### src/rtl/imem_loader.sv
// imem_loader: streams a length-prefixed byte image into instruction memory and holds the core in reset until its checksum verifies
module imem_loader #(
    parameter int unsigned MEM_BYTES = 4096,
    parameter logic [31:0] BASE_ADDR = 32'h0000_0000
) (
    input  logic        clk,
    input  logic        rst_n,
    input  logic        start,
    input  logic        s_valid,
    input  logic [7:0]  s_data,
    output logic        s_ready,
    output logic        mem_we,
    output logic [31:0] mem_addr,
    output logic [31:0] mem_wdata,
    output logic [3:0]  mem_wstrb,
    output logic        busy,
    output logic        done,
    output logic        err,
    output logic        cpu_rst_n
);
    typedef enum logic [2:0] {IDLE, LEN, DATA, CSUM, DONE, ERR} state_t;

    state_t      state_q, state_d;
    logic [31:0] len_q, len_d, cnt_q, cnt_d, buf_q, buf_d;
    logic [31:0] addr_q, addr_d, wdata_q, wdata_d;
    logic [7:0]  sum_q, sum_d;
    logic [3:0]  strb_q, strb_d, wstrb_q, wstrb_d;
    logic        we_q, we_d, ready_q, busy_q, done_q, err_q, cpu_q;
    logic        acc, last;
    logic [1:0]  lane;
    logic [31:0] shifted, len_full, buf_new;
    logic [3:0]  strb_new;

    // The byte counter doubles as the header byte index and the payload byte index, so its low bits pick the lane
    assign acc      = s_valid && ready_q;
    assign lane     = cnt_q[1:0];
    assign last     = cnt_q == len_q - 32'd1;
    assign shifted  = 32'(s_data) << {lane, 3'b000};
    assign len_full = len_q | shifted;
    assign buf_new  = buf_q | shifted;
    assign strb_new = strb_q | (4'b0001 << lane);

    // Next-state: header assembly, payload packing with word commit, checksum verdict
    always_comb begin
        state_d = state_q;
        len_d   = len_q;
        cnt_d   = cnt_q;
        sum_d   = sum_q;
        buf_d   = buf_q;
        strb_d  = strb_q;
        we_d    = 1'b0;
        addr_d  = addr_q;
        wdata_d = wdata_q;
        wstrb_d = wstrb_q;
        case (state_q)
            IDLE, DONE, ERR: if (start) begin
                state_d = LEN;
                len_d   = '0;
                cnt_d   = '0;
                sum_d   = '0;
                buf_d   = '0;
                strb_d  = '0;
            end
            LEN: if (acc) begin
                len_d = len_full;
                cnt_d = cnt_q + 32'd1;
                if (lane == 2'd3) begin
                    cnt_d   = '0;
                    state_d = len_full > MEM_BYTES ? ERR : len_full == 32'd0 ? CSUM : DATA;
                end
            end
            DATA: if (acc) begin
                sum_d  = sum_q + s_data;
                cnt_d  = cnt_q + 32'd1;
                buf_d  = buf_new;
                strb_d = strb_new;
                if (lane == 2'd3 || last) begin
                    we_d    = 1'b1;
                    addr_d  = BASE_ADDR + {cnt_q[31:2], 2'b00};
                    wdata_d = buf_new;
                    wstrb_d = strb_new;
                    buf_d   = '0;
                    strb_d  = '0;
                end
                if (last) state_d = CSUM;
            end
            CSUM: if (acc) state_d = (sum_q + s_data) == 8'd0 ? DONE : ERR;
            default: state_d = IDLE;
        endcase
    end

    // State and registered outputs, all derived from the next state so they line up with it
    always_ff @(posedge clk or negedge rst_n) begin
        if (!rst_n) begin
            state_q <= IDLE;
            len_q   <= '0;
            cnt_q   <= '0;
            sum_q   <= '0;
            buf_q   <= '0;
            strb_q  <= '0;
            we_q    <= 1'b0;
            addr_q  <= '0;
            wdata_q <= '0;
            wstrb_q <= '0;
            ready_q <= 1'b0;
            busy_q  <= 1'b0;
            done_q  <= 1'b0;
            err_q   <= 1'b0;
            cpu_q   <= 1'b0;
        end else begin
            state_q <= state_d;
            len_q   <= len_d;
            cnt_q   <= cnt_d;
            sum_q   <= sum_d;
            buf_q   <= buf_d;
            strb_q  <= strb_d;
            we_q    <= we_d;
            addr_q  <= addr_d;
            wdata_q <= wdata_d;
            wstrb_q <= wstrb_d;
            ready_q <= state_d inside {LEN, DATA, CSUM};
            busy_q  <= state_d inside {LEN, DATA, CSUM};
            done_q  <= state_d == DONE;
            err_q   <= state_d == ERR;
            cpu_q   <= state_d == DONE;
        end
    end

    assign s_ready   = ready_q;
    assign mem_we    = we_q;
    assign mem_addr  = addr_q;
    assign mem_wdata = wdata_q;
    assign mem_wstrb = wstrb_q;
    assign busy      = busy_q;
    assign done      = done_q;
    assign err       = err_q;
    assign cpu_rst_n = cpu_q;
endmodule

### config.mk
export PLATFORM = asap7
export DESIGN_NAME = imem_loader
export DESIGN_NICKNAME = d
export VERILOG_FILES = /design/src/rtl/imem_loader.sv
export SDC_FILE = /design/constraint.sdc
export NUM_CORES = 1
export LEC_CHECK = 0
export ABC_AREA = 1
export BUFFER_PORTS_ARGS = -buffer_cell BUFx2_ASAP7_75t_R
export CAP_MARGIN = 20
export CELL_PAD_IN_SITES_DETAIL_PLACEMENT = 1
export CELL_PAD_IN_SITES_GLOBAL_PLACEMENT = 1
export CORE_UTILIZATION = 54
export CORNER = WC
export DETAILED_ROUTE_END_ITERATION = 10
export PLACE_DENSITY_LB_ADDON = 0.05
export SYNTH_ARGS = -nofsm -noshare
export SYNTH_HDL_FRONTEND = slang
export SYNTH_SLANG_ARGS = --single-unit
### constraint.sdc
# times in ps, capacitances in fF
create_clock -name clk -period 1915 [get_ports clk]
set_clock_uncertainty 5 [all_clocks]
set_input_delay 383 -clock clk [delete_from_list [all_inputs] [get_ports clk]]
set_output_delay 383 -clock clk [all_outputs]
set_load 3 [all_outputs]
==> Word level (Yosys, flattened, before mapping) <==
Index checks and enable logic that the tools add are counted.
{ "classes": {"n_addsub": 3, "n_lt_le_gt_ge": 1, "n_eq_ne": 15, "n_shift": 2, "muxes": 30, "bitwise_logic": 3, "reduce_logical": 14} }
{ "op_table": {"columns": ["operator", "count"], "rows": [
  ["32-bit 2-to-1 mux", 7],
  ["32-bit case mux with 2 select lines", 2],
  ["32-bit case mux with 3 select lines", 1],
  ["32-bit OR", 2],
  ["32-bit by 1-bit adder with 32-bit output (second input constant)", 1],
  ["32-bit equality test", 1],
  ["32-bit by 13-bit > comparator with 1-bit output (second input constant)", 1],
  ["32-bit zero test", 1],
  ["8-bit by 5-bit left shift with 32-bit output", 1],
  ["32-bit by 1-bit subtractor with 32-bit output (second input constant)", 1],
  ["3-bit 2-to-1 mux", 7],
  ["8-bit 2-to-1 mux", 2],
  ["8-bit case mux with 2 select lines", 1],
  ["3-bit by 2-bit equality test with 1-bit output (second input constant)", 4],
  ["3-bit equality test (second input constant)", 4],
  ["4-bit 2-to-1 mux", 3],
  ["3-bit case mux with 4 select lines", 1],
  ["3-bit AND reduction", 3],
  ["8-bit adder", 1],
  ["8-bit zero test", 1],
  ["4-bit case mux with 2 select lines", 1],
  ["3-bit by 1-bit equality test with 1-bit output (second input constant)", 2],
  ["2-bit inequality test (second input constant)", 3],
  ["3-bit nonzero test", 2],
  ["other kinds (10)", 15]
]} }
{ "word_totals": {"reg_bits": 181, "input_bits": 12, "out_inout_bits": 74, "elab_cells": 81} }

==> Longest topological paths before layout <==
Gate-level depths: netlist of the first run.
{ "depth": {"ltp_word": 10, "depth_mapped": 18, "ltp_nobuf": 15} }

==> Least setup slack after synthesis of the first run <==
No wires, ideal clock.
{ "synth_path": {"kind": "input-to-reg", "start": "in s_data[0]", "end": "reg err_q (netlist: err)", "arrival_time_ps": 812.7, "required_ps": 1875.9, "path_slack_ps": 1063.2, "stages": 13, "path_cell_list": "INVx1 -> OR2x2 -> FAx1 -> FAx1 -> OR3x1 -> NAND2x1 -> AO21x1 -> OAI21x1 -> XNOR2x2 -> AOI21x1 -> NOR3x1 -> OAI21x1 -> AND2x2"} }
{ "synth_via": {"elab_chain_cells": 9, "word_cells_on_any_way": 14, "cone_classes": "add/sub: 1; order compare: 1; eq/ne: 1; shift: 1; mux: 7; bitwise: 1; reduce/logical: 2"} }
{ "synth_rtl": {"columns": ["item", "line", "rtl"], "rows": [
  ["start: declaration", "10", "input logic [7:0] s_data,"],
  ["parallel branches: the longest is 7 deep, another holds 32-bit by 13-bit > comparator with 1-bit output", null, null],
  ["3-bit case mux with 4 select lines (*)", "55", "case (state_q)"],
  ["named net state_d[0]", "23", "state_t state_q, state_d;"],
  ["3-bit equality test (*)", "124", "err_q <= state_d == ERR;"],
  ["end signal: assignment", "108", "err_q <= 1'b0;"],
  ["end signal: assignment", "124", null],
  ["end: declaration", "28", "logic we_q, we_d, ready_q, busy_q, done_q, err_q, cpu_q;"]
]} }
Mark *: on every way through the listed nets, which the timed path passes.
A chain may end at the register's enable or synchronous reset.

==> Worst setup path in the final report of the first run <==
{ "layout_path": {"start": "reg len_q[1]", "end": "reg buf_q[0]"} }
{ "layout_via": {"elab_chain_cells": 6} }
{ "layout_rtl": {"columns": ["item", "line", "rtl"], "rows": [
  ["start: declaration", "24", "logic [31:0] len_q, len_d, cnt_q, cnt_d, buf_q, buf_d;"],
  ["start signal: assignment", "112", "len_q <= len_d;"],
  ["32-bit by 1-bit subtractor with 32-bit output", "37", "assign last = cnt_q == len_q - 32'd1;"],
  ["32-bit equality test", "37", null],
  ["1-bit logical OR", "77", "if (lane == 2'd3 || last) begin"],
  ["32-bit 2-to-1 mux", "77", null],
  ["32-bit 2-to-1 mux", "72", "DATA: if (acc) begin"],
  ["32-bit case mux with 2 select lines", "55", null],
  ["end signal: assignment", "115", "buf_q <= buf_d;"],
  ["end: declaration", "24", null]
]} }
No other way between the ends. The select of a mux whose other input is x is not followed.

==> impl_metrics.tcl, run 1 <==
set metrics [dict create \
    outcome "finished clean" \
    r2r_slack_ps 848 \
    crit_path_top_delay_cell "DFFASRHQNx1" \
    tns_ps 0 \
    core_um2 321.4 \
    ff2ff_path_depth 17 \
    synthesis.area_um2 176.8 \
    period_share_pct 55.70 \
    critical_path_peak_fanout 46 \
    synthTopCellsByArea "DFFASRHQNx1 (39%), OAI21x1 (11%), INVx1 (6.3%), NAND2x1 (6.3%), NOR2x1 (5.3%)" \
    drive_gt1_share_pct 17.78 \
    tritoncts "built" \
    via_per_inst 7.118 \
    grt_max_degree 81 \
    hpwlAfterDp_um 2948 \
    dieHeight_um 20.09 \
    synth-seq-cells 181 \
    worstPathRequired_ps 2003 \
    ir_drop_uv 781.7 \
    cts_buffers 17 \
    startpoint "len_q[1]" \
    drc_errors 0 \
    min_path_type "reg2reg" \
    grt_overflow 0 \
    path_clk_slew_ps 32 \
    synth.most_common_cell "INVx1" \
    place_congestion 0.5887 \
    fmax_ghz 0.9375 \
    die_w_um 20.09 \
    synth_area_leader_cell "DFFASRHQNx1" \
    clk_latency_ps 133 \
    final_nets 1570 \
    cp-start-kind "flip-flop" \
    syn_inst 1332 \
    timing.rr.end "buf_q[0]" \
    diodes 0 \
    worstMarginPinSlew_ps 263.8 \
    drv_cap 0 \
    finalSetupViolations 0 \
    finalCriticalPeriod_ps 1067 \
    drtIter0Drc 211 \
    critPathCaptureType "flip-flop" \
    grt_pass1_wl_um 6078 \
    wire_per_inst_um 2.281 \
    path_buf_inv 3 \
    power_density_mw_per_mm2 1952 \
    postCtsSetupRepairBufs 0 \
    cts-root-buf "BUFx4" \
    hold_viol 0 \
    crit_chain "NAND2x2, NOR2x1, NAND2x1, NOR2x2, NAND3x1, INVx1, OAI21x1, NAND2x1, NAND2x1, NOR2x1, NAND3x1, NOR2x1, AOI21x1, BUFx5, BUFx2, NAND2x1, AOI21x1" \
    crit_path_end "buf_q[0]" \
    cts.sinks 181 \
    ctsResizeCount 0 \
    h-tree-depth 4 \
    avgSynthCellArea_um2 0.1327 \
    num_io_pins 86 \
    numPortBuffers 83 \
    yosysTopAreaCellShare_pct 38.82 \
    r2r-start "len_q[1]" \
    synth_warnings 1 \
    critPathKind "reg2reg" \
    holdWs_ps 80.57 \
    clockBufferDepth 2 \
    dieArea_um2 403.7 \
    holdPathStages 1 \
    critical_path_depth 17 \
    grt_usage_pct 11.90 \
    postRouteAntennaNets 0 \
    drtPass1Iterations 3 \
    slew_headroom_pct 17.58 \
    hold_buffers 0 \
    yosysSeqAreaShare_pct 38.82 \
    leakagePower_uw 1.992 \
    vias 12110 \
    maxSlewViolCount 0 \
    syn_to_final_growth_pct 10.25 \
    rsz0062_at_grt "no" \
    grt_pass1_vias 11630 \
    initial_core_util_pct 54.99 \
    critPathMostFrequentCell "NAND2x1" \
    worstPathArrival_ps 1155 \
    routed_wl_um 3880 \
    critical_path.top_delay_family "simple AND/OR/NAND/NOR gates" \
    critical-path-max-stage-delay_ps 145 \
    yosys.cell_types.count 36 \
    rows 66 \
    async_flop_share_pct 100.0 \
    synthFlopType "DFFASRHQNx1" \
    synth_common_cells "INVx1 (256), DFFASRHQNx1 (181), OAI21x1 (167), NAND2x1 (128), NOR2x1 (108)" \
]
==> state kept, by name (all words and copies together) (netlist names) <==
signal and cells:
mem_wdata 32, err 1, len_q 32, state_q 3, cnt_q 32, cpu_rst_n 1
mem_wstrb 4, busy 1, strb_q 4, buf_q 32, sum_q 8, mem_addr 30
mem_we 1
==> where the power goes <==
group	internal, uW	total, uW	switching [uW]	leakage [uW]
Combinational	87.2	233	144	1.56
Clock	34.8	72.9	38.0	0.102
Sequential	63.2	74.7	11.2	0.334
Total	185	380	193	1.99
==> metal layers <==
layer	vias up	share of wire (%)	track usage [%]	wire, um
M6	0	0	0	0
M2	7045	37	26.23	1451
M5	0	1.8	2.410	69
M1	4480	-	-	-
M3	506	54	26.70	2108
M4	76	6.5	2.196	251
M7	-	0	0	0
==> logic make-up (layout without fill, tap and decap cells) <==
logic type | count (synthesis) | after routing | synth area share [%]
flops | 181 | 181 | 38.82
simple gates | 408 | 408 | 23.24
compound gates | 359 | 359 | 22.63
other cells | 2 | 183 | 0.04949
buf+inv | 327 | 383 | 10.24
fa+ha+maj | 3 | 3 | 0.3052
xor+xnor | 52 | 52 | 4.718
==> cell usage in the layout (no fill, tap or decap), drive strengths merged <==
cell	n
AND4	12
BUF	113
AO32	4
DFFASRHQN	181
CKINVDC	4
OR5	1
OR3	19
NOR3	19
AND5	2
AO21	57
AND2	27
NAND2	137
INV	266
AOI21	61
NOR2	112
AND3	24
XNOR2	16
AOI211	1
TIEHI	181
OR4	9
MAJ	1
NAND3	39
AO22	8
XOR2	36
OAI22	11
OR2	7
OA211	1
OA21	49
FA	2
TIELO	2
OAI21	167
==> stage by stage <==
stage / worst slack (ps) / utilization (%) / power, uW / instances / cell area [um2]
global route: 809.3 / 60.63 / 395.6 / 1701 / 194.9
finish: 848.4 / 60.63 / 380.4 / 1701 / 194.9
CTS: 870.5 / 60.63 / 381.4 / 1701 / 194.9
global placement: 814.2 / 58.76 / 305.7 / 1669 / 188.9
detailed placement: 795.8 / 58.76 / 308.6 / 1669 / 188.9
floorplan: 1063 / - / 283.3 / 1513 / 184.7
==> how the worst min path moves through the flow <==
stage	from	endpoint
CTS	cnt_q[7]	mem_addr[7]
global placement	sum_q[7]	sum_q[7]
floorplan	strb_q[3]	strb_q[3]
finish	cnt_q[7]	mem_addr[7]
global route	sum_q[7]	sum_q[7]
detailed placement	sum_q[7]	sum_q[7]
==> area by class of cell <==
| type | instances | area, um2 |
|---|---|---|
| Tap cell | 132 | 3.849 |
| Sequential cell | 181 | 68.61 |
| Clock inverter | 14 | 2.435 |
| Clock buffer | 18 | 3.572 |
| Multi-Input combinational cell | 822 | 89.96 |
| Inverter | 256 | 11.24 |
| Timing Repair Buffer | 95 | 7.188 |
| Fill cell | 2403 | 126.5 |
| Tie cell | 183 | 8.004 |
(Power assumes the default switching activity.)
==> inputs of run 2 (changes only) <==
- CORE_UTILIZATION: 54 -> 50
- clock period: 1915 -> 1060 ps (I/O delays scaled with it)
==> impl_metrics.tcl, run 2 (same netlist as run 1, synthesis figures left out) <==
set metrics [dict create \
    outcome "finished clean" \
    finalSetupViolations 0 \
    hold_viol 0 \
    place_congestion 0.5865 \
    grt_pass1_wl_um 6188 \
    via_per_inst 6.970 \
    h-tree-depth 4 \
    dieHeight_um 20.80 \
    final_util_pct 55.99 \
    maxSlewViolCount 0 \
    power_frac_comb_pct 61.7 \
    drtPass1Iterations 3 \
    rows 69 \
    dieArea_um2 432.7 \
    pwr-share-clk_pct 18.7 \
    critPathKind "reg2reg" \
    cts.sinks 181 \
    leakagePower_uw 2.011 \
    fmax_ghz 1.165 \
    grt_overflow 0 \
    grt_usage_pct 11.35 \
    mostFrequentLayoutCells "INVx1 (255), DFFASRHQNx1 (181), TIEHIx1 (181)" \
    numPortBuffers 83 \
    routed_wl_um 3917 \
    place_area_um2 190.1 \
    rsz0062_at_grt "no" \
    cts-root-buf "BUFx4" \
    grt_max_degree 64 \
    drc_errors 0 \
    min_path_type "reg2reg" \
    ctsResizeCount 0 \
    worstPathArrival_ps 945 \
    grt_pass1_vias 11560 \
    path_clk_slew_ps 27 \
    critical_path_peak_fanout 33 \
    power_density_mw_per_mm2 3502 \
    drive_gt1_share_pct 18.41 \
    core_um2 349.1 \
    die_w_um 20.80 \
    cts_buffers 17 \
    hold_buffers 0 \
    postCtsSetupRepairBufs 0 \
    layout.cells.non_filler 1719 \
    clockBufferDepth 2 \
    diodes 0 \
    final_common_cell "INVx1" \
    dp.cells 1688 \
    wire_per_inst_um 2.279 \
    design_area_um2 195.4 \
    finalCriticalPeriod_ps 858.2 \
    drtIter0Drc 204 \
    ir_drop_uv 1354 \
    final_nets 1583 \
    seq_power_share_pct 19.7 \
    sw_frac_of_total_pct 50.45 \
    power_uw 684.4 \
    tns_ps 0 \
    p_int_uw 337.1 \
    power_switching_uw 345.3 \
    initial_core_util_pct 50.63 \
    period_share_pct 80.96 \
    cp-start-kind "flip-flop" \
    drv_cap 0 \
    worstPathRequired_ps 1147 \
    tritoncts "built" \
    fillers 2579 \
    postRouteAntennaNets 0 \
    clk_latency_ps 131 \
    worstMarginPinSlew_ps 273.2 \
    vias 11980 \
    syn_to_final_growth_pct 10.58 \
    slew_headroom_pct 14.63 \
    hpwlAfterDp_um 3029 \
    critPathCaptureType "flip-flop" \
    num_io_pins 86 \
]
-- run 2: through the flow --
step	worst slack, ps	hold slack (ps)
2_1_floorplan	348.5	77.02
3_3_place_gp	220.2	80.55
3_5_place_dp	208.1	82.25
4_1_cts	199.0	81.56
5_1_grt	159.9	82.10
6_report	201.8	81.67
-- run 2: power by group through the flow --
stage	clock network (uW)	logic, uW	registers (uW)
after floorplan	0	382	128
after global placement	0	418	137
after detailed placement	0	422	137
after CTS	130	423	135
after global routing	135	443	136
final	128	422	135
-- run 2: final timing paths --
kind,start,slack (ps),cells after the start,end
worst max-delay path,len_q[1],202,16,mem_wdata[3]
worst min-delay path,sum_q[7],82,1,sum_q[7]
worst max register to register,len_q[1],202,16,mem_wdata[3]
worst min register to register,sum_q[7],82,1,sum_q[7]
max in group asynchronous,rst_n,759,2,strb_q[0]
min in group asynchronous,rst_n,89,1,mem_addr[5]
-- run 2: per-layer routing --
metal	vias up	part of all wire [%]	wire, um	global-route usage (%)
M1	4505	-	-	-
M2	6987	39	1540	26.00
M3	431	53	2091	24.82
M4	59	6.0	235	2.382
M5	0	1.3	50	1.702
M6	0	0	0	0
M7	-	0	0	0
-- run 2: cell type report --
class                      count  area (um2)  area share [%]
multi-input combinational    822       89.96           46.03
sequential                   181       68.61           35.11
inverter                     256       11.24           5.752
timing repair buffer         108       8.223           4.207
tie                          183       8.004           4.095
tap                          138       4.024           2.059
clock buffer                  20       3.820           1.954
clock inverter                11       1.560          0.7982
-- run 2: critical path: stages (launching register included) --
cell and delay [ps]:
DFFASRHQNx1 142, NAND2x2 56, NOR2x1 42, NAND2x1 50
NOR3x1 73, INVx1 31, OAI21x1 20, NAND2x1 27
NOR2x1 27, NAND2x1 25, NOR2x1 24, NAND3x1 25
NOR2x1 30, AOI21x1 46, BUFx3 103, OAI21x1 41
OAI21x1 19
==> inputs of run 3 (changes only) <==
- ABC_AREA: 1 -> 0
- clock period: 1060 -> 810 ps (I/O delays scaled with it)
==> impl_metrics.tcl, run 3 <==
set metrics [dict create \
    async_flop_share_pct 100.0 \
    period_share_pct 96.49 \
    ir_drop_uv 1751 \
    clk_latency_ps 130 \
    synthFlopType "DFFASRHQNx1" \
    layout.cells.non_filler 1518 \
    grt_overflow 0 \
    leakagePower_uw 1.944 \
    wire_per_inst_um 2.341 \
    hpwlAfterDp_um 2512 \
    vias 11180 \
    dieHeight_um 20.08 \
    drtPass1Iterations 4 \
    critPathKind "reg2reg" \
    min_path_type "in2async" \
    drv_cap 0 \
    numPortBuffers 83 \
    synth-seq-cells 181 \
    clockBufferDepth 2 \
    finalSetupViolations 0 \
    syn_inst 1144 \
    syn_to_final_growth_pct 11.72 \
    grt_pass1_wl_um 5567 \
    slew_headroom_pct 24.49 \
    initial_core_util_pct 50.84 \
    synthTopCellsByArea "DFFASRHQNx1 (42%), AO211x2 (9.3%), OA21x2 (6.4%), INVx1 (5.3%), XNOR2x2 (4.4%)" \
    drc_errors 0 \
    crit_path_top_delay_cell "DFFASRHQNx1" \
    drive_gt1_share_pct 35.86 \
    outcome "finished clean" \
    critPathCaptureType "flip-flop" \
    path_clk_slew_ps 29 \
    postCtsSetupRepairBufs 0 \
    drtIter0Drc 327 \
    h-tree-depth 4 \
    fillers 2284 \
    tns_ps 0 \
    power_density_mw_per_mm2 3950 \
    final_common_cell "INVx1" \
    cp-start-kind "flip-flop" \
    rsz0062_at_grt "no" \
    avgSynthCellArea_um2 0.1428 \
    maxSlewViolCount 0 \
    postRouteAntennaNets 0 \
    ctsResizeCount 0 \
    finalCriticalPeriod_ps 781.5 \
    via_per_inst 7.366 \
    critical-path-max-stage-delay_ps 117 \
    tritoncts "built" \
    synthesis.area_um2 163.4 \
    synth.most_common_cell "INVx1" \
    synth_warnings 1 \
    worstPathRequired_ps 901 \
    yosysSeqAreaShare_pct 41.99 \
    critical_path_peak_fanout 45 \
    synth_common_cells "INVx1 (199), DFFASRHQNx1 (181), OA21x2 (102), BUFx2 (98), AND3x1 (77)" \
    cts_buffers 17 \
    hold_viol 0 \
    place_congestion 0.5660 \
    die_w_um 20.08 \
    fmax_ghz 1.280 \
    crit_chain "AND4x1, AND4x1, AND5x1, XNOR2x2, OR5x1, OR5x1, AOI21x1, BUFx6f, OA21x2" \
    grt_usage_pct 10.80 \
    yosysTopAreaCellShare_pct 41.99 \
    core_um2 321.4 \
    worstPathArrival_ps 872 \
    worstMarginPinSlew_ps 241.6 \
    final_nets 1387 \
    grt_max_degree 77 \
    cts.sinks 181 \
    rows 66 \
    synth_area_leader_cell "DFFASRHQNx1" \
    dieArea_um2 403.1 \
    hold_buffers 0 \
    yosys.cell_types.count 38 \
    grt_pass1_vias 10470 \
    mostFrequentLayoutCells "INVx1 (199), DFFASRHQNx1 (181), TIEHIx1 (181)" \
    cts-root-buf "BUFx4" \
    routed_wl_um 3553 \
    dp.cells 1486 \
    num_io_pins 86 \
    diodes 0 \
]
## run 3: metal layers
metal	up-vias	wire, um	track usage, %
M4	70	310	2.549
M3	568	1786	21.98
M6	0	0	0
M5	0	61	2.127
M7	-	0	0
M2	6438	1395	26.10
M1	4105	-	-
## run 3: path summary, 6_finish.rpt
kind / from / to / slack, ps / cells past startpoint
max in group asynchronous: rst_n / mem_wdata[24] / 560 / 2
worst min-delay path: rst_n / mem_addr[25] / 41 / 1
min in group clk: sum_q[3] / sum_q[3] / 79 / 1
worst max register to register: len_q[10] / mem_wdata[14] / 28 / 9
worst min register to register: sum_q[3] / sum_q[3] / 79 / 1
worst max-delay path: len_q[10] / mem_wdata[14] / 28 / 9
## run 3: kinds of logic after synthesis
family / count (synthesis) / synth area share, %
buffers and inverters: 315 / 10.84
other: 2 / 0.05353
XOR/XNOR: 58 / 5.710
AO/OA/AOI/OAI: 299 / 24.60
flip-flops: 181 / 41.99
AND/OR/NAND/NOR: 282 / 16.16
adder cells (fa/ha/maj): 7 / 0.6513
## run 3: stage by stage
step | power, uW | worst slack, ps | util [%] | hold slack (ps) | cell area [um2]
after floorplan | 515.8 | 62.53 | - | 75.33 | 171.3
after detailed placement | 554.0 | 56.59 | 55.22 | 79.13 | 177.5
after global routing | 747.8 | 13.19 | 56.80 | 35.75 | 182.6
final | 721.2 | 28.46 | 56.80 | 40.80 | 182.6
after CTS | 722.6 | 46.47 | 56.80 | 41.58 | 182.6
after global placement | 550.7 | 62.05 | 55.22 | 79.30 | 177.5
## run 3: power by group
group | leakage [uW] | total (uW) | switching [uW] | internal [uW]
Combinational | 1.50 | 341 | 182 | 157
Clock | 0.100 | 169 | 79.5 | 89.2
Sequential | 0.348 | 211 | 31.1 | 180
Total | 1.94 | 721 | 293 | 426
## run 3: worst max-delay path: cells and delay by family, from the launching register on
| family | cells | cell delay [ps] |
|---|---|---|
| xor+xnor | 1 | 55 |
| flops | 1 | 117 |
| simple gates | 5 | 383 |
| buf+inv | 1 | 57 |
| compound gates | 2 | 93 |
## run 3: cell type report
class,instances,area [um2],area share (%)
multi-input cells,646,77.01,42.18
clock buffers,23,4.272,2.340
inverters,199,8.704,4.768
repair buffers,145,11.30,6.189
flip-flops and latches,181,68.61,37.58
clock inverters,9,0.8165,0.4472
well taps,132,3.849,2.108
tie cells,183,8.004,4.384
